$ cat config.mk
export PLATFORM = asap7
export DESIGN_NAME = epi_out_arb
export DESIGN_NICKNAME = d
export VERILOG_FILES = /design/src/rtl/epi_noc_pkg.sv /design/src/rtl/epi_rr_pick.sv /design/src/rtl/epi_out_arb.sv
export SDC_FILE = /design/constraint.sdc
export NUM_CORES = 1
export LEC_CHECK = 0
export BUFFER_PORTS_ARGS = -buffer_cell BUFx3_ASAP7_75t_R
export CORE_MARGIN = 1
export CORE_UTILIZATION = 55
export CORNER = WC
export CTS_CLUSTER_SIZE = 40
export DETAILED_ROUTE_END_ITERATION = 10
export GPL_ROUTABILITY_DRIVEN = 0
export PLACE_DENSITY = 0.82
export SLEW_MARGIN = 20
export SYNTH_ARGS = -nofsm -noshare
export SYNTH_HDL_FRONTEND = slang
export SYNTH_SLANG_ARGS = --single-unit
$ cat constraint.sdc
# times in ps, capacitances in fF
create_clock -name clk -period 610 [get_ports clk]
set_input_delay 0 -clock clk [delete_from_list [all_inputs] [get_ports clk]]
set_output_delay 0 -clock clk [all_outputs]
set_load 5 [all_outputs]
$ cat src/rtl/epi_noc_pkg.sv
// Shared constants and types for the epidemic-routing NoC node schedulers.
package epi_noc_pkg;

    localparam int EPI_DW = 8;

    localparam int PORT_L     = 0;
    localparam int PORT_R     = 1;
    localparam int PORT_T     = 2;
    localparam int PORT_B     = 3;
    localparam int PORT_LOCAL = 4;

    typedef enum logic {
        IDLE,
        HOLD
    } arb_state_t;

endpackage

$ cat src/rtl/epi_rr_pick.sv
// Rotating priority encoder: returns the first set request at or after ptr, wrapping mod N.
module epi_rr_pick #(
    parameter int N = 5,
    localparam int IW = (N > 1) ? $clog2(N) : 1
) (
    input  logic [N-1:0]  req,
    input  logic [IW-1:0] ptr,
    output logic [IW-1:0] idx,
    output logic          any
);

    function automatic logic [IW-1:0] wrap_add(input logic [IW-1:0] p, input int off);
        int s;
        s = int'(p) + off;
        if (s >= N) s = s - N;
        return IW'(s);
    endfunction

    // Scan from the farthest offset down so the nearest requester to ptr is the last one written.
    always_comb begin
        idx = '0;
        any = 1'b0;
        for (int i = N - 1; i >= 0; i--) begin
            if (req[wrap_add(ptr, i)]) begin
                idx = wrap_add(ptr, i);
                any = 1'b1;
            end
        end
    end

endmodule

$ cat src/rtl/epi_out_arb.sv
// Round-robin output-link arbiter with bounded bursts and a registered output stage.
// Optional macro EPI_ARB_LOCAL_PRIO_EN: the local requester wins arbitration whenever valid.
module epi_out_arb
    import epi_noc_pkg::*;
#(
    parameter int N_REQ    = 5,
    parameter int DW       = EPI_DW,
    parameter int HOLD_MAX = 4,
    localparam int SW = $clog2(N_REQ)
) (
    input  logic                clk,
    input  logic                rst,
    input  logic [N_REQ-1:0]    req_valid,
    input  logic [N_REQ*DW-1:0] req_data,
    output logic [N_REQ-1:0]    req_ready,
    output logic                o_valid,
    output logic [DW-1:0]       o_data,
    output logic [SW-1:0]       o_src,
    input  logic                o_ready,
    output logic                busy
);

    arb_state_t    state;
    logic [SW-1:0] owner;
    logic [SW-1:0] ptr;
    logic [SW-1:0] rr_idx;
    logic [SW-1:0] pick;
    logic [SW-1:0] ptr_next;
    logic          rr_any;
    logic [7:0]    cnt;
    logic          out_free;
    logic          owner_valid;
    logic          xfer;
    logic          burst_done;
    logic [DW-1:0] data_arr [N_REQ];

    for (genvar g = 0; g < N_REQ; g++) begin : g_unpack
        assign data_arr[g] = req_data[g*DW +: DW];
    end

    epi_rr_pick #(.N(N_REQ)) u_pick (
        .req (req_valid),
        .ptr (ptr),
        .idx (rr_idx),
        .any (rr_any)
    );

`ifdef EPI_ARB_LOCAL_PRIO_EN
    assign pick = req_valid[N_REQ-1] ? SW'(N_REQ - 1) : rr_idx;
`else
    assign pick = rr_idx;
`endif

    assign out_free    = !o_valid | o_ready;
    assign owner_valid = req_valid[owner];
    assign xfer        = (state == HOLD) & owner_valid & out_free;
    assign burst_done  = xfer & (cnt == 8'(HOLD_MAX - 1));
    assign ptr_next    = (owner == SW'(N_REQ - 1)) ? '0 : owner + 1'b1;
    assign busy        = (state == HOLD);

    // Ready depends only on registered state and the output handshake, never on req_valid.
    always_comb begin
        req_ready = '0;
        if (state == HOLD && out_free) req_ready[owner] = 1'b1;
    end

    always_ff @(posedge clk or posedge rst) begin
        if (rst) begin
            state   <= IDLE;
            owner   <= '0;
            ptr     <= '0;
            cnt     <= '0;
            o_valid <= 1'b0;
            o_data  <= '0;
            o_src   <= '0;
        end else begin
            if (xfer) begin
                o_valid <= 1'b1;
                o_data  <= data_arr[owner];
                o_src   <= owner;
            end else if (o_valid && o_ready) begin
                o_valid <= 1'b0;
            end

            case (state)
                IDLE: begin
                    if (rr_any) begin
                        owner <= pick;
                        cnt   <= '0;
                        state <= HOLD;
                    end
                end
                HOLD: begin
                    if (xfer) cnt <= cnt + 8'd1;
                    if (!owner_valid || burst_done) begin
                        state <= IDLE;
                        ptr   <= ptr_next;
                    end
                end
            endcase
        end
    end

endmodule

$ cat asap7_excerpts/config.mk
# Excerpt of asap7/config.mk
# The design's config.mk overrides what is set with ?=.
export DONT_USE_CELLS          = *x1p*_ASAP7* *xp*_ASAP7*
export DONT_USE_CELLS          += SDF* ICG*
export MIN_ROUTING_LAYER       ?= M2
export MIN_CLK_ROUTING_LAYER   ?= M4
export MAX_ROUTING_LAYER       ?= M7
$ cat asap7_excerpts/tech.lef
# Excerpt of asap7/lef/asap7_tech_1x_201209.lef
LAYER M2
  TYPE ROUTING ;
  DIRECTION HORIZONTAL ;
  WIDTH 0.018 ;
  PITCH 0.045 0.036 ;
END M2
LAYER M3
  TYPE ROUTING ;
  DIRECTION VERTICAL ;
  PITCH 0.036 ;
  WIDTH 0.018 ;
END M3
LAYER M4
  TYPE ROUTING ;
  DIRECTION HORIZONTAL ;
  PITCH 0.048 ;
  WIDTH 0.024 ;
END M4
LAYER M5
  TYPE ROUTING ;
  DIRECTION VERTICAL ;
  PITCH 0.048 ;
  WIDTH 0.024 ;
END M5
LAYER M6
  TYPE ROUTING ;
  DIRECTION HORIZONTAL ;
  PITCH 0.064 ;
  WIDTH 0.032 ;
END M6
LAYER M7
  TYPE ROUTING ;
  DIRECTION VERTICAL ;
  PITCH 0.064 ;
  WIDTH 0.032 ;
  TYPE ROUTING ;
  DIRECTION VERTICAL ;
END M7
# Excerpt of asap7/lef/asap7sc7p5t_28_R_1x_220121a.lef
SITE asap7sc7p5t
  CLASS CORE ;
  SIZE 0.054 BY 0.270 ;
END asap7sc7p5t
$ cat asap7_excerpts/setRC.tcl
# Excerpt of asap7/setRC.tcl
# kohm/um and fF/um, for estimates until the routed wires are extracted.
set_layer_rc -layer M2 -resistance 4.62311E-02 -capacitance 1.84542E-01
set_layer_rc -layer M3 -resistance 3.63251E-02 -capacitance 1.53955E-01
set_layer_rc -layer M4 -resistance 2.03083E-02 -capacitance 1.89434E-01
set_layer_rc -layer M5 -resistance 1.93005E-02 -capacitance 1.71593E-01
set_layer_rc -layer M6 -resistance 1.18619E-02 -capacitance 1.76146E-01
set_layer_rc -layer M7 -resistance 1.25311E-02 -capacitance 1.47030E-01
set_wire_rc -signal -resistance 3.23151E-02 -capacitance 1.73323E-01
set_wire_rc -clock -resistance 5.13971E-02 -capacitance 1.44549E-01
$ cat asap7_excerpts/cells.lib
/* Parts of the Liberty data used for synthesis and timing (excerpt, values as in the source). It
   holds, for a selection of cell families, the type with the most instances after synthesis of the
   first run. It also covers part of the worst setup path after synthesis of the first run. Some of
   that path's arcs have their delay table, in full. The other tables are samples, cut to their
   first index points. Units and nominal conditions, the same in each file, are given once.
   Everything else is left out. */
/* asap7/lib/NLDM/asap7sc7p5t_AO_RVT_SS_nldm_211120.lib.gz */
library (asap7sc7p5t_AO_RVT_SS_nldm_211120) {
  delay_model : table_lookup;
  capacitive_load_unit (1,ff);
  leakage_power_unit : "1pW";
  time_unit : "1ps";
  voltage_unit : "1V";
  nom_temperature : 100;
  nom_voltage : 0.63;
  operating_conditions (PVT_0P63V_100C) {
    process : 1;
    temperature : 100;
    voltage : 0.63;
  }
  cell (AO21x1_ASAP7_75t_R) {
    area : 0.08748;
    leakage_power () {
      value : 1595.57;
    }
    pin (Y) {
      direction : output;
      function : "(A1 * A2) + (B)";
      max_capacitance : 46.08;
    }
    pin (A1) {
      direction : input;
      capacitance : 0.514506;
    }
    pin (A2) {
      direction : input;
      capacitance : 0.528252;
    }
    pin (B) {
      direction : input;
      capacitance : 0.529141;
    }
  }
}
/* asap7/lib/NLDM/asap7sc7p5t_SEQ_RVT_SS_nldm_220123.lib */
library (asap7sc7p5t_SEQ_RVT_SS_nldm_220123) {
  power_lut_template (passive_power_template_7x1) {
    variable_1 : input_transition_time;
  }
  cell (DFFASRHQNx1_ASAP7_75t_R) {
    area : 0.37908;
    leakage_power () {
      value : 4004.39;
    }
    pin (QN) {
      direction : output;
      function : "IQN";
      max_capacitance : 46.08;
    }
    pin (CLK) {
      direction : input;
      capacitance : 0.433982;
      internal_power () {
        when : "(!D * !RESETN * !SETN * !QN)";
        rise_power (passive_power_template_7x1) {
          index_1 ("5, 10, 20");
          values ( \
            "0.212268, 0.210696, 0.208206" \
          );
        }
      }
    }
    pin (D) {
      direction : input;
      capacitance : 0.527811;
    }
    pin (RESETN) {
      direction : input;
      capacitance : 0.704025;
    }
    pin (SETN) {
      direction : input;
      capacitance : 1.02641;
    }
    ff (IQN,IQNN) {
      clear : "!SETN";
      clocked_on : "CLK";
      next_state : "!D";
      preset : "!RESETN";
    }
  }
}
/* asap7/lib/NLDM/asap7sc7p5t_SIMPLE_RVT_SS_nldm_211120.lib.gz */
library (asap7sc7p5t_SIMPLE_RVT_SS_nldm_211120) {
  lu_table_template (delay_template_7x7_x1) {
    variable_1 : input_net_transition;
    variable_2 : total_output_net_capacitance;
  }
  power_lut_template (power_template_7x7_x1) {
    variable_1 : input_transition_time;
    variable_2 : total_output_net_capacitance;
  }
  cell (AND2x2_ASAP7_75t_R) {
    area : 0.08748;
    leakage_power () {
      value : 2258.46;
    }
    pin (Y) {
      direction : output;
      function : "(A * B)";
      max_capacitance : 92.16;
      internal_power () {
        related_pin : "B";
        rise_power (power_template_7x7_x1) {
          index_1 ("5, 10");
          index_2 ("1.44, 2.88, 5.76");
          values ( \
            "0.138848, 0.144898, 0.150271", \
            "0.13715, 0.142799, 0.148319" \
          );
        }
      }
    }
    pin (A) {
      direction : input;
      capacitance : 0.447496;
    }
    pin (B) {
      direction : input;
      capacitance : 0.490388;
    }
  }
  cell (AND3x2_ASAP7_75t_R) {
    area : 0.10206;
    pin (Y) {
      direction : output;
      function : "(A * B * C)";
      max_capacitance : 92.16;
      timing () {
        related_pin : "A";
        timing_sense : positive_unate;
        timing_type : combinational;
        cell_rise (delay_template_7x7_x1) {
          index_1 ("5, 10, 20, 40, 80, 160, 320");
          index_2 ("1.44, 2.88, 5.76, 11.52, 23.04, 46.08, 92.16");
          values ( \
            "39.347, 45.9631, 57.0417, 76.6989, 114.137, 188.136, 335.773", \
            "40.6604, 47.2846, 58.4741, 78.1009, 115.529, 189.483, 337.114", \
            "43.343, 49.9639, 61.0295, 80.6889, 118.134, 192.142, 339.798", \
            "49.6849, 56.2925, 67.3672, 86.9997, 124.438, 198.465, 346.096", \
            "60.5579, 67.3084, 78.4107, 98.093, 135.591, 209.623, 357.276", \
            "76.2499, 83.1626, 94.417, 114.356, 152.178, 226.281, 373.93", \
            "98.7731, 106.328, 118.074, 138.161, 175.937, 250.391, 398.169" \
          );
        }
      }
    }
    pin (A) {
      direction : input;
      capacitance : 0.548068;
    }
    pin (B) {
      direction : input;
      capacitance : 0.509482;
    }
    pin (C) {
      direction : input;
      capacitance : 0.542222;
    }
  }
  cell (OR5x2_ASAP7_75t_R) {
    area : 0.13122;
    pin (Y) {
      direction : output;
      function : "(A) + (B) + (C) + (D) + (E)";
      max_capacitance : 92.16;
      timing () {
        related_pin : "E";
        timing_sense : positive_unate;
        timing_type : combinational;
        cell_fall (delay_template_7x7_x1) {
          index_1 ("5, 10, 20, 40, 80, 160, 320");
          index_2 ("1.44, 2.88, 5.76, 11.52, 23.04, 46.08, 92.16");
          values ( \
            "86.5923, 94.7351, 107.345, 127.12, 159.994, 218.649, 331.224", \
            "87.8425, 95.9939, 108.587, 128.456, 161.22, 219.917, 332.49", \
            "89.7898, 97.9336, 110.562, 130.399, 163.196, 221.881, 334.446", \
            "92.9012, 101.055, 113.648, 133.509, 166.313, 224.969, 337.549", \
            "98.0147, 106.168, 118.725, 138.522, 171.342, 230.054, 342.645", \
            "105.283, 113.643, 126.446, 146.529, 179.438, 238.205, 350.76", \
            "113.953, 122.735, 136.151, 156.921, 190.673, 250.225, 363.102" \
          );
        }
      }
    }
    pin (A) {
      direction : input;
      capacitance : 0.482378;
    }
    pin (B) {
      direction : input;
      capacitance : 0.432073;
    }
    pin (C) {
      direction : input;
      capacitance : 0.430421;
    }
    pin (D) {
      direction : input;
      capacitance : 0.432765;
    }
    pin (E) {
      direction : input;
      capacitance : 0.470521;
    }
  }
}
# Cells and area after synthesis of the first run, for the excerpt's cell types
[synth_cell_usage] lib_cell="AND2x2" n=35 area_um2=3.062
[synth_cell_usage] lib_cell="AO21x1" n=32 area_um2=2.799
[synth_cell_usage] lib_cell="DFFASRHQNx1" n=27 area_um2=10.235
[synth_cell_usage] lib_cell="AND3x2" n=4 area_um2=0.408
[synth_cell_usage] lib_cell="OR5x2" n=1 area_um2=0.131
[synth_cell_usage] lib_cell="types not in the excerpt (34)" n=201 area_um2=19.508
[synth_cell_usage] lib_cell="total" n=300 area_um2=36.144

# Worst setup path after synthesis of the first run, arc by arc
# OpenSTA, ideal clock, no wires.
[synth_path_start] path_type="register to register" launch_clk_at_ps=0.0
[synth_path_arcs] lib_cell="DFFASRHQNx1" pins="CLK -> QN" edge_in_out="rise -> fall" input_slew_ps=0.0 load_fF=4.74 cell_delay_ps=115.3
[synth_path_arcs] lib_cell="BUFx12f" pins="A -> Y" edge_in_out="fall -> fall" input_slew_ps=77.5 load_fF=7.05 cell_delay_ps=46.1
[synth_path_arcs] lib_cell="OA21x2" pins="A1 -> Y" edge_in_out="fall -> fall" input_slew_ps=16.9 load_fF=1.04 cell_delay_ps=37.7
[synth_path_arcs] lib_cell="AO21x1" pins="B -> Y" edge_in_out="fall -> fall" input_slew_ps=15.9 load_fF=0.85 cell_delay_ps=34.8
[synth_path_arcs] lib_cell="OA221x2" pins="A2 -> Y" edge_in_out="fall -> fall" input_slew_ps=16.9 load_fF=0.53 cell_delay_ps=53.6
[synth_path_arcs] lib_cell="AO21x1" pins="A2 -> Y" edge_in_out="fall -> fall" input_slew_ps=16.9 load_fF=0.98 cell_delay_ps=33.4
[synth_path_arcs] lib_cell="OR5x2" pins="E -> Y" edge_in_out="fall -> fall" input_slew_ps=17.7 load_fF=4.77 cell_delay_ps=105.8
[synth_path_arcs] lib_cell="NAND2x2" pins="B -> Y" edge_in_out="fall -> rise" input_slew_ps=51.4 load_fF=5.68 cell_delay_ps=43.0
[synth_path_arcs] lib_cell="AND3x2" pins="A -> Y" edge_in_out="rise -> rise" input_slew_ps=53.6 load_fF=0.53 cell_delay_ps=49.2
[synth_path_end] t_arrival_ps=518.9 t_required_ps=574.8 setup_slack_ps=55.9

==> results.py, run 1 <==
metrics = {
    "status": {
        "status": "finished clean",
    },
    "cells_and_area": {
        "fin_util_pct": 72.27,
        "design_area_sq_um": 45.53,
        "fin_nets": 457,
        "n_antenna_cell": 0,
        "synthToLayoutAreaGrowth_pct": 25.98,
        "drive_above_1_share_pct": 49.51,
    },
    "logic_synthesis": {
        "ys_top_cells_by_area": "DFFASRHQNx1, AND2x2, AO21x1, OA21x2, AND3x1",
        "synthAdderAreaFrac_pct": 0,
        "synthFlopType": "DFFASRHQNx1",
        "synth_area_sq_um": 36.14,
        "yosysSeqAreaShare_pct": 28.32,
        "synth_compound_area_share_pct": 24.97,
        "ys_ff_latch": 27,
        "yosysTopAreaCellShare_pct": 28.32,
        "synth_cells": 300,
        "synth_comb_area_leader": "simple AND/OR/NAND/NOR gates",
        "yosysUniqueCellTypes": 39,
        "synth-xor-area-share_pct": 3.106,
        "avgSynthCellArea_sq_um": 0.1205,
        "synth_warnings": 1,
        "synthTopCellsByCount": "AND2x2, AO21x1, DFFASRHQNx1",
        "synth-async-reset-ratio_pct": 100.0,
        "synth.largest_area_cell": "DFFASRHQNx1",
        "synth.most_common_cell": "AND2x2",
        "synthSimpleGateAreaFrac_pct": 34.05,
    },
    "placed_design": {
        "io_buffers": 65,
        "placed_area_sq_um": 43.96,
        "hpwl_um": 627.8,
    },
    "critical_path": {
        "path_cells": "BUFx3 -> OA21x2 -> AO21x1 -> OA221x2 -> AO21x1 -> OR5x2 -> NAND2x2 -> AND3x2",
        "cp.arrival_ps": 657,
        "max_stage_delay_ps": 141,
        "cp-start-kind": "register",
        "critPathMaxFanout": 11,
        "crit_slowest_cell": "DFFASRHQNx1",
        "cp_common_cell": "AO21x1",
        "critPathBufInv": 1,
        "crit_required_ps": 668,
        "path_class": "reg2reg",
        "end_kind": "register",
        "crit_family": "simple AND/OR/NAND/NOR gates",
    },
    "global_routing": {
        "grt_pass1_wl_um": 1294,
        "grt_start_max_net_pins": 28,
        "overflow": 0,
        "grt_pass1_vias": 2840,
        "grt_usage_pct": 9.696,
    },
    "sta": {
        "hold_violations": 0,
        "post-route-period-util_pct": 98.31,
        "grt_setup_unrepaired": "no",
        "setup_viol": 0,
        "timing.hold.ws_ps": 5.438,
        "fin_setup_tns_ps": 0,
        "slew_violations": 0,
        "fmax_ghz": 1.668,
        "tightest_slew_ps": 188.3,
        "slew-limit-headroom_pct": 41.15,
        "layout_min_cycle_time_ps": 599.7,
        "skew_ps": 9.836,
    },
    "detailed_routing": {
        "wl_per_cell_um": 1.738,
        "ant_nets": 0,
        "drtPass1Iterations": 4,
        "num_vias": 3166,
        "drt-initial-drc-count": 102,
        "vias_per_cell": 6.794,
        "routed_wl_um": 810,
        "drc_errors": 0,
    },
    "die": {
        "rows": 29,
        "chipWidth_um": 10.11,
        "die-area_sq_um": 102.1,
        "core-area_sq_um": 63.00,
        "die_h_um": 10.11,
        "initial_utilization_pct": 57.37,
        "boundaryPins": 66,
    },
    "flow_run": {
        "cap_violations": 0,
    },
    "power_and_ir_drop": {
        "p_leak_nw": 505.3,
        "p_per_area_nw_per_um2": 9188,
        "ir_drop_mv": 2.397,
        "power_uw": 418.4,
    },
    "cts": {
        "post_cts_resized": 0,
        "clock_path_buffers": 2,
        "insertion_delay_ps": 80,
        "cts_root_buf": "BUFx2",
        "numCtsBuffers": 3,
        "cts_max_level": 1,
        "cts_sinks": 27,
        "cts_tree": "built",
        "clkTransAtPathRegs_ps": 82,
    },
    "hold_path": {
        "min_path_type": "in2reg",
    },
}
-- report_power, final --
group / internal [mW] / total, mW / switching (mW) / leakage, nW
registers: 0.0621 / 0.0722 / 0.0101 / 62.7
logic: 0.160 / 0.327 / 0.167 / 438
clock network: 0.00512 / 0.0190 / 0.0139 / 4.95
-- routing by layer --
layer / wire length, um / share of wire (%) / track usage, %
M2: 294 / 36 / 24.06
M3: 375 / 46 / 18.89
M4: 111 / 14 / 1.622
M5: 30 / 3.7 / 2.620
M6: 0 / 0 / 0
M7: 0 / 0 / 0
-- placed cells by master, fill, tap and decap left out, types with 2 or more instances in the layout --
master        n
BUFx3        66
AND2x2       35
BUFx2        35
AO21x1       32
DFFASRHQNx1  27
TIEHIx1      27
INVx1        24
OA21x2       19
AND3x1       19
OR3x1        17
NAND2x1      15
AND4x1       13
OA211x2      11
OR2x2        11
NOR2x1       10
XOR2x2        6
OR4x1         5
AOI211x1      4
AND3x2        4
AOI22x1       3
OAI21x1       3
INVx2         2
AOI21x1       2
AO32x1        2
AO221x1       2
BUFx6f        2
-- state kept, by name (all words and copies together), names as in the netlist --
| register | count |
|---|---|
| cnt | 8 |
| busy | 1 |
| o_src | 3 |
| o_data | 8 |
| ptr | 3 |
| o_valid | 1 |
| owner | 3 |
-- path summary, 6_finish.rpt --
| check | from | end | slack [ps] | cells after the start |
|---|---|---|---|---|
| max reg2reg | ptr[1]$_DFFE_PP0P_ | cnt[6]$_DFFE_PP0P_ | 10 | 8 |
| min | req_valid[4] | owner[2]$_DFFE_PP0P_ | 5 | 5 |
| max in group asynchronous | rst | busy$_DFF_PP0_ | 532 | 5 |
| min in group asynchronous | rst | o_data[2]$_DFFE_PP0P_ | 21 | 5 |
| max | ptr[1]$_DFFE_PP0P_ | cnt[6]$_DFFE_PP0P_ | 10 | 8 |
| min reg2reg | o_src[1]$_DFFE_PP0P_ | o_src[1]$_DFFE_PP0P_ | 103 | 2 |
-- cell families (layout without fill, tap and decap cells) --
family                    Yosys count  count (layout)
DFF                                27              27
xor gates and xnor gates            7               7
buffers and inverters              49             131
and+or+nand+nor                   134             134
AOI/OAI and AO/OA                  82              82
other                               1              27
-- worst min-delay path, delay by kind of cell --
| kind | cells | cell delay, ps |
|---|---|---|
| AND/OR/NAND/NOR | 1 | 25 |
| buffers and inverters | 2 | 49 |
| AO/OA/AOI/OAI | 2 | 51 |
-- metrics by stage --
| stage | setup WS (ps) | instances |
|---|---|---|
| floorplan | 55.87 | 326 |
| global placement | 25.49 | 446 |
| detailed placement | 20.22 | 446 |
| CTS | 9.518 | 465 |
| global route | 0.9819 | 466 |
| finish | 10.32 | 466 |
-- cell type report --
cell class,instances,area (sq um)
Multi-Input combinational cell,223,22.45
Fill cell,333,17.47
Sequential cell,27,10.24
Timing Repair Buffer,100,8.398
Tap cell,58,1.691
Inverter,27,1.239
Tie cell,27,1.181
Clock buffer,3,0.2187
Clock inverter,1,0.1166
-- repair_timing --
action | 4_1_cts | 5_1_grt
setup endpoints to repair | 0 | 5
setup buffers | 0 | 1
hold endpoints to repair | 36 | 0
hold buffers | 15 | 0
Power figures use the tool's default switching activity.
==> run 2, diff against run 1 <==
CELL_PAD_IN_SITES_DETAIL_PLACEMENT = 1   (was not set)
CELL_PAD_IN_SITES_GLOBAL_PLACEMENT = 1   (was not set)
CORE_UTILIZATION = 42   (was 55)
HOLD_SLACK_MARGIN = 2.0   (was not set)
PLACE_DENSITY = not set   (was 0.82)
PLACE_DENSITY_LB_ADDON = 0.1   (was not set)
==> results.py, run 2 (synthesis gave the netlist of run 1 again) <==
metrics = {
    "status": {
        "status": "finished clean",
    },
    "detailed_routing": {
        "wl_per_cell_um": 1.860,
        "drtPass1Iterations": 3,
        "routed_wl_um": 887,
        "ant_nets": 0,
        "num_vias": 3152,
        "drc_errors": 0,
        "drt-initial-drc-count": 74,
        "vias_per_cell": 6.608,
    },
    "cts": {
        "cts_sinks": 27,
        "clkTransAtPathRegs_ps": 72,
        "insertion_delay_ps": 77,
        "post_cts_resized": 0,
        "cts_tree": "built",
        "numCtsBuffers": 3,
        "clock_path_buffers": 2,
        "cts_root_buf": "BUFx2",
        "cts_max_level": 1,
    },
    "sta": {
        "fin_setup_tns_ps": 0,
        "fmax_ghz": 1.734,
        "grt_setup_unrepaired": "no",
        "post-route-period-util_pct": 94.55,
        "slew_violations": 0,
        "timing.hold.ws_ps": 5.693,
        "setup_viol": 0,
        "hold_violations": 0,
        "layout_min_cycle_time_ps": 576.7,
        "slew-limit-headroom_pct": 42.93,
        "tightest_slew_ps": 182.6,
        "skew_ps": 10.81,
    },
    "die": {
        "die-area_sq_um": 127.1,
        "die_h_um": 11.28,
        "rows": 34,
        "initial_utilization_pct": 42.64,
        "chipWidth_um": 11.28,
        "core-area_sq_um": 84.77,
        "boundaryPins": 66,
    },
    "power_and_ir_drop": {
        "power_uw": 419.0,
        "ir_drop_mv": 3.259,
        "p_per_area_nw_per_um2": 9139,
        "p_leak_nw": 505.7,
    },
    "critical_path": {
        "cp-start-kind": "register",
        "critPathBufInv": 3,
        "end_kind": "register",
        "path_cells": "BUFx3 -> INVx2 -> BUFx2 -> AO21x1 -> OA221x2 -> AO21x1 -> OR5x2 -> NAND2x2 -> AND3x2",
        "cp_common_cell": "AO21x1",
        "crit_required_ps": 670,
        "crit_family": "simple AND/OR/NAND/NOR gates",
        "path_class": "reg2reg",
        "critPathMaxFanout": 10,
        "crit_slowest_cell": "DFFASRHQNx1",
        "cp.arrival_ps": 637,
        "max_stage_delay_ps": 114,
    },
    "global_routing": {
        "overflow": 0,
        "grt_usage_pct": 8.892,
        "grt_pass1_vias": 3122,
        "grt_pass1_wl_um": 1453,
        "grt_start_max_net_pins": 28,
    },
    "flow_run": {
        "cap_violations": 0,
    },
    "cells_and_area": {
        "fillers": 674,
        "design_area_sq_um": 45.85,
        "fin_nets": 458,
        "synthToLayoutAreaGrowth_pct": 26.87,
        "reg_top3": "cnt x8, o_data x8",
        "n_antenna_cell": 0,
        "layout_commonest_cell": "BUFx3",
        "drive_above_1_share_pct": 49.63,
        "final_cell_mix": "BUFx3, BUFx2, AND2x2",
    },
    "hold_path": {
        "min_path_type": "in2async",
    },
    "placed_design": {
        "hpwl_um": 701.2,
        "placed_area_sq_um": 44.24,
        "io_buffers": 65,
    },
}
-- run 2: cell types whose count changed in the layout (fill, tap and decap cells not counted), sizes merged --
cell	before	now
INV	28	27
BUF	103	105
-- run 2: area by class of cell --
| type | count | area (sq um) | area share, % |
|---|---|---|---|
| multi-input combinational | 223 | 22.45 | 48.97 |
| inverter | 27 | 1.239 | 2.703 |
| clock buffer | 4 | 0.2916 | 0.6359 |
| sequential | 27 | 10.24 | 22.32 |
| timing repair buffer | 101 | 8.471 | 18.47 |
| tap | 68 | 1.983 | 4.324 |
| tie | 27 | 1.181 | 2.576 |
-- run 2: repair_timing --
action,4_1_cts,5_1_grt
setup buffers,0,4
endpoints found under the setup margin,0,4
endpoints found under the hold margin,36,0
hold buffers,13,0
-- run 2: path summary, 6_finish.rpt --
| kind | from | depth (start not counted) | end | slack [ps] |
|---|---|---|---|---|
| min in group clk | req_valid[4] | 5 | owner[2]$_DFFE_PP0P_ | 15 |
| max in group asynchronous | rst | 4 | ptr[0]$_DFFE_PP0P_ | 553 |
| worst min register to register | o_data[5]$_DFFE_PP0P_ | 2 | o_data[5]$_DFFE_PP0P_ | 104 |
| worst max-delay path | ptr[1]$_DFFE_PP0P_ | 9 | cnt[1]$_DFFE_PP0P_ | 33 |
| worst min-delay path | rst | 4 | cnt[1]$_DFFE_PP0P_ | 6 |
| worst max register to register | ptr[1]$_DFFE_PP0P_ | 9 | cnt[1]$_DFFE_PP0P_ | 33 |
-- run 2: worst reg2reg max path, stage delays in order, from the launching register on --
cell and delay, ps:
DFFASRHQNx1 114, BUFx3 41, INVx2 12, BUFx2 44
AO21x1 43, OA221x2 55, AO21x1 39, OR5x2 109
NAND2x2 49, AND3x2 55
-- run 2: layer usage --
| layer | vias up | GRT usage, % | wire length (um) |
|---|---|---|---|
| M6 | 0 | 0 | 0 |
| M1 | 1237 | - | - |
| M7 | - | 0 | 0 |
| M3 | 139 | 19.33 | 459 |
| M5 | 0 | 3.217 | 43 |
| M4 | 41 | 1.259 | 53 |
| M2 | 1735 | 19.20 | 330 |
-- run 2: report_power, final --
group          internal [mW]  switching (mW)  leakage (nW)  total (mW)
Clock                0.00523          0.0119          3.77      0.0171
Sequential            0.0621         0.00981          62.7      0.0719
Combinational          0.161           0.168           439       0.330
-- run 2: stage by stage --
step	cells	setup slack, ps	utilization (%)
global route	477	19.29	54.09
global placement	456	31.13	52.18
floorplan	326	55.87	-
finish	477	33.26	54.09
detailed placement	456	21.97	52.18
CTS	473	18.08	53.65
==> run 3, diff against run 2 <==
ABC_AREA = 1   (was not set)
CORE_UTILIZATION = 43   (was 42)
==> results.py, run 3 <==
metrics = {
    "cts": {
        "cts_root_buf": "BUFx2",
        "insertion_delay_ps": 80,
        "clock_path_buffers": 2,
        "cts_max_level": 1,
        "numCtsBuffers": 3,
        "clkTransAtPathRegs_ps": 75,
        "cts_tree": "built",
        "post_cts_resized": 0,
        "cts_sinks": 27,
    },
    "critical_path": {
        "reg2reg_depth": 11,
        "rrSetupSlack_ps": 29,
        "rr_endpoint": "cnt[2]$_DFFE_PP0P_",
        "cp-start-kind": "register",
        "timing.rr.start": "ptr[2]$_DFFE_PP0P_",
        "end_kind": "register",
        "crit_required_ps": 692,
        "critPathMaxFanout": 10,
        "path_class": "reg2reg",
        "cp.arrival_ps": 663,
    },
    "die": {
        "die-area_sq_um": 133.1,
        "boundaryPins": 66,
        "core-area_sq_um": 89.81,
        "die_h_um": 11.54,
        "rows": 35,
        "chipWidth_um": 11.54,
        "initial_utilization_pct": 43.55,
    },
    "sta": {
        "tightest_slew_ps": 187.6,
        "fin_setup_tns_ps": 0,
        "post-route-period-util_pct": 95.21,
        "slew_violations": 0,
        "grt_setup_unrepaired": "no",
        "hold_violations": 0,
        "layout_min_cycle_time_ps": 580.8,
        "skew_ps": 8.855,
        "slew-limit-headroom_pct": 41.38,
        "fmax_ghz": 1.722,
        "setup_viol": 0,
    },
    "detailed_routing": {
        "routed_wl_um": 987,
        "drt-m2-wl_um": 369,
        "vias_per_cell": 6.406,
        "num_vias": 3376,
        "drc_errors": 0,
        "drt-initial-drc-count": 43,
        "ant_nets": 0,
        "drtPass1Iterations": 3,
        "wl_m4_um": 67,
        "m3_length_um": 500,
        "wl_per_cell_um": 1.873,
    },
    "placed_design": {
        "io_buffers": 65,
        "hpwl_um": 773.3,
    },
    "power_and_ir_drop": {
        "share_seq_of_total_power_pct": 16.1,
        "p_leak_nw": 510.3,
        "cell_internal_pwr_uw": 203.6,
        "combPwrFrac_pct": 79.9,
        "p_sw_uw": 242.4,
        "ir_drop_mv": 2.205,
        "swShare_pct": 54.30,
        "p_per_area_nw_per_um2": 8808,
        "p_clk_share_pct": 4.1,
    },
    "hold_path": {
        "min_from": "req_data[17]",
        "holdPathEnd": "o_data[1]$_DFFE_PP0P_",
        "hold_depth": 4,
        "min_path_type": "in2reg",
    },
    "logic_synthesis": {
        "synthFlopType": "DFFASRHQNx1",
        "yosysUniqueCellTypes": 30,
        "yosysTopAreaCellShare_pct": 26.16,
        "synth.largest_area_cell": "DFFASRHQNx1",
        "ys_top_cells_by_area": "DFFASRHQNx1, NOR2x1, NAND2x1, OAI21x1, AOI21x1",
        "synthTopCellsByCount": "INVx1, NOR2x1, NAND2x1",
        "synth_cells": 327,
        "synth_area_sq_um": 39.12,
        "avgSynthCellArea_sq_um": 0.1196,
        "ys_ff_latch": 27,
        "synth-async-reset-ratio_pct": 100.0,
        "yosysSeqAreaShare_pct": 26.16,
        "synth.most_common_cell": "INVx1",
        "synth_warnings": 1,
    },
    "cells_and_area": {
        "fin_util_pct": 56.44,
        "n_antenna_cell": 0,
        "final_cell_mix": "BUFx3, INVx1, BUFx2",
        "fin_nets": 506,
        "layout_commonest_cell": "BUFx3",
        "synthToLayoutAreaGrowth_pct": 29.59,
        "drive_above_1_share_pct": 33.48,
        "reg_top3": "cnt x8, o_data x8",
    },
    "global_routing": {
        "grt_start_max_net_pins": 28,
        "grt_pass1_vias": 3318,
        "grt_usage_pct": 9.130,
        "overflow": 0,
        "grt_pass1_wl_um": 1597,
    },
    "status": {
        "status": "finished clean",
    },
    "flow_run": {
        "cap_violations": 0,
    },
}
==> run 3: cell types whose count changed after synthesis, moves of 16 or more <==
cell	before	now
NOR2x1	10	43
AO22x1	0	18
AOI21x1	2	21
INVx1	24	49
OAI21x1	3	27
AND2x2	35	6
OR3x1	17	1
NAND2x1	15	36
==> run 3: worst max-delay path, stage by stage, from the launching register on <==
cell	delay, ps
DFFASRHQNx1	162
XOR2x2	109
NAND2x1	30
OAI21x1	18
NOR2x1	23
OAI21x1	56
NOR2x2	44
NAND3x2	39
AOI21x1	24
BUFx6f	36
NAND2x1	22
NAND2x1	16
==> run 3: through the flow <==
step	area, sq um	hold WS [ps]	setup WS [ps]	total power [mW]	cells
floorplan	40.26	15.18	62.19	0.3575	353
global placement	47.75	39.35	17.98	0.4103	489
detailed placement	47.75	40.75	3.616	0.4132	489
CTS	50.26	2.104	7.423	0.4409	523
global route	50.69	4.146	10.67	0.4666	527
finish	50.69	5.257	29.19	0.4465	527
==> run 3: layout make-up <==
| class | instances | area, sq um |
|---|---|---|
| tie cells | 27 | 1.181 |
| fillers | 719 | 39.12 |
| repair buffers | 112 | 9.302 |
| well taps | 70 | 2.041 |
| clock inverters | 1 | 0.08748 |
| flip-flops and latches | 27 | 10.24 |
| multi-input cells | 232 | 25.12 |
| clock buffers | 3 | 0.2187 |
| inverters | 55 | 2.508 |
==> run 3: repair_timing <==
item	in CTS	in global routing
setup buffers	2	2
hold buffers	28	2
pin swaps	0	2
setup endpoints to repair	7	9
endpoints found under the hold margin	37	2
==> run 3: power groups by stage <==
stage	Sequential (mW)	Clock, mW	Combinational [mW]
detailed placement	0.0730	0	0.340
global placement	0.0728	0	0.337
finish	0.0718	0.0181	0.357
floorplan	0.0709	0	0.287
CTS	0.0716	0.0183	0.351
global route	0.0728	0.0192	0.375
==> run 3: worst max-delay path by stage <==
stage                        from            endpoint  slack [ps]
3_3_place_gp   ptr[1]$_DFFE_PP0P_  cnt[7]$_DFFE_PP0P_          18
5_1_grt        ptr[2]$_DFFE_PP0P_  cnt[2]$_DFFE_PP0P_          11
6_report       ptr[2]$_DFFE_PP0P_  cnt[2]$_DFFE_PP0P_          29
3_5_place_dp   ptr[1]$_DFFE_PP0P_  cnt[2]$_DFFE_PP0P_           4
4_1_cts        ptr[0]$_DFFE_PP0P_  cnt[2]$_DFFE_PP0P_           7
2_1_floorplan  ptr[0]$_DFFE_PP0P_  cnt[1]$_DFFE_PP0P_          62
==> run 3: cells by family after synthesis <==
kind of cell,Yosys count,share of synthesized area (%)
xor gates and xnor gates,6,2.497
buffers and inverters,67,9.504
AOI/OAI and AO/OA,108,31.61
other,1,0.1118
and+or+nand+nor,118,30.12
DFF,27,26.16
==> run 3: metal layers <==
layer	vias to the layer above	share of wire, %	GRT usage [%]
M5	0	5.0	2.354
M2	1852	37	20.86
M4	51	6.8	1.883
M1	1318	-	-
M6	0	0	0
M7	-	0	0
M3	155	51	19.11
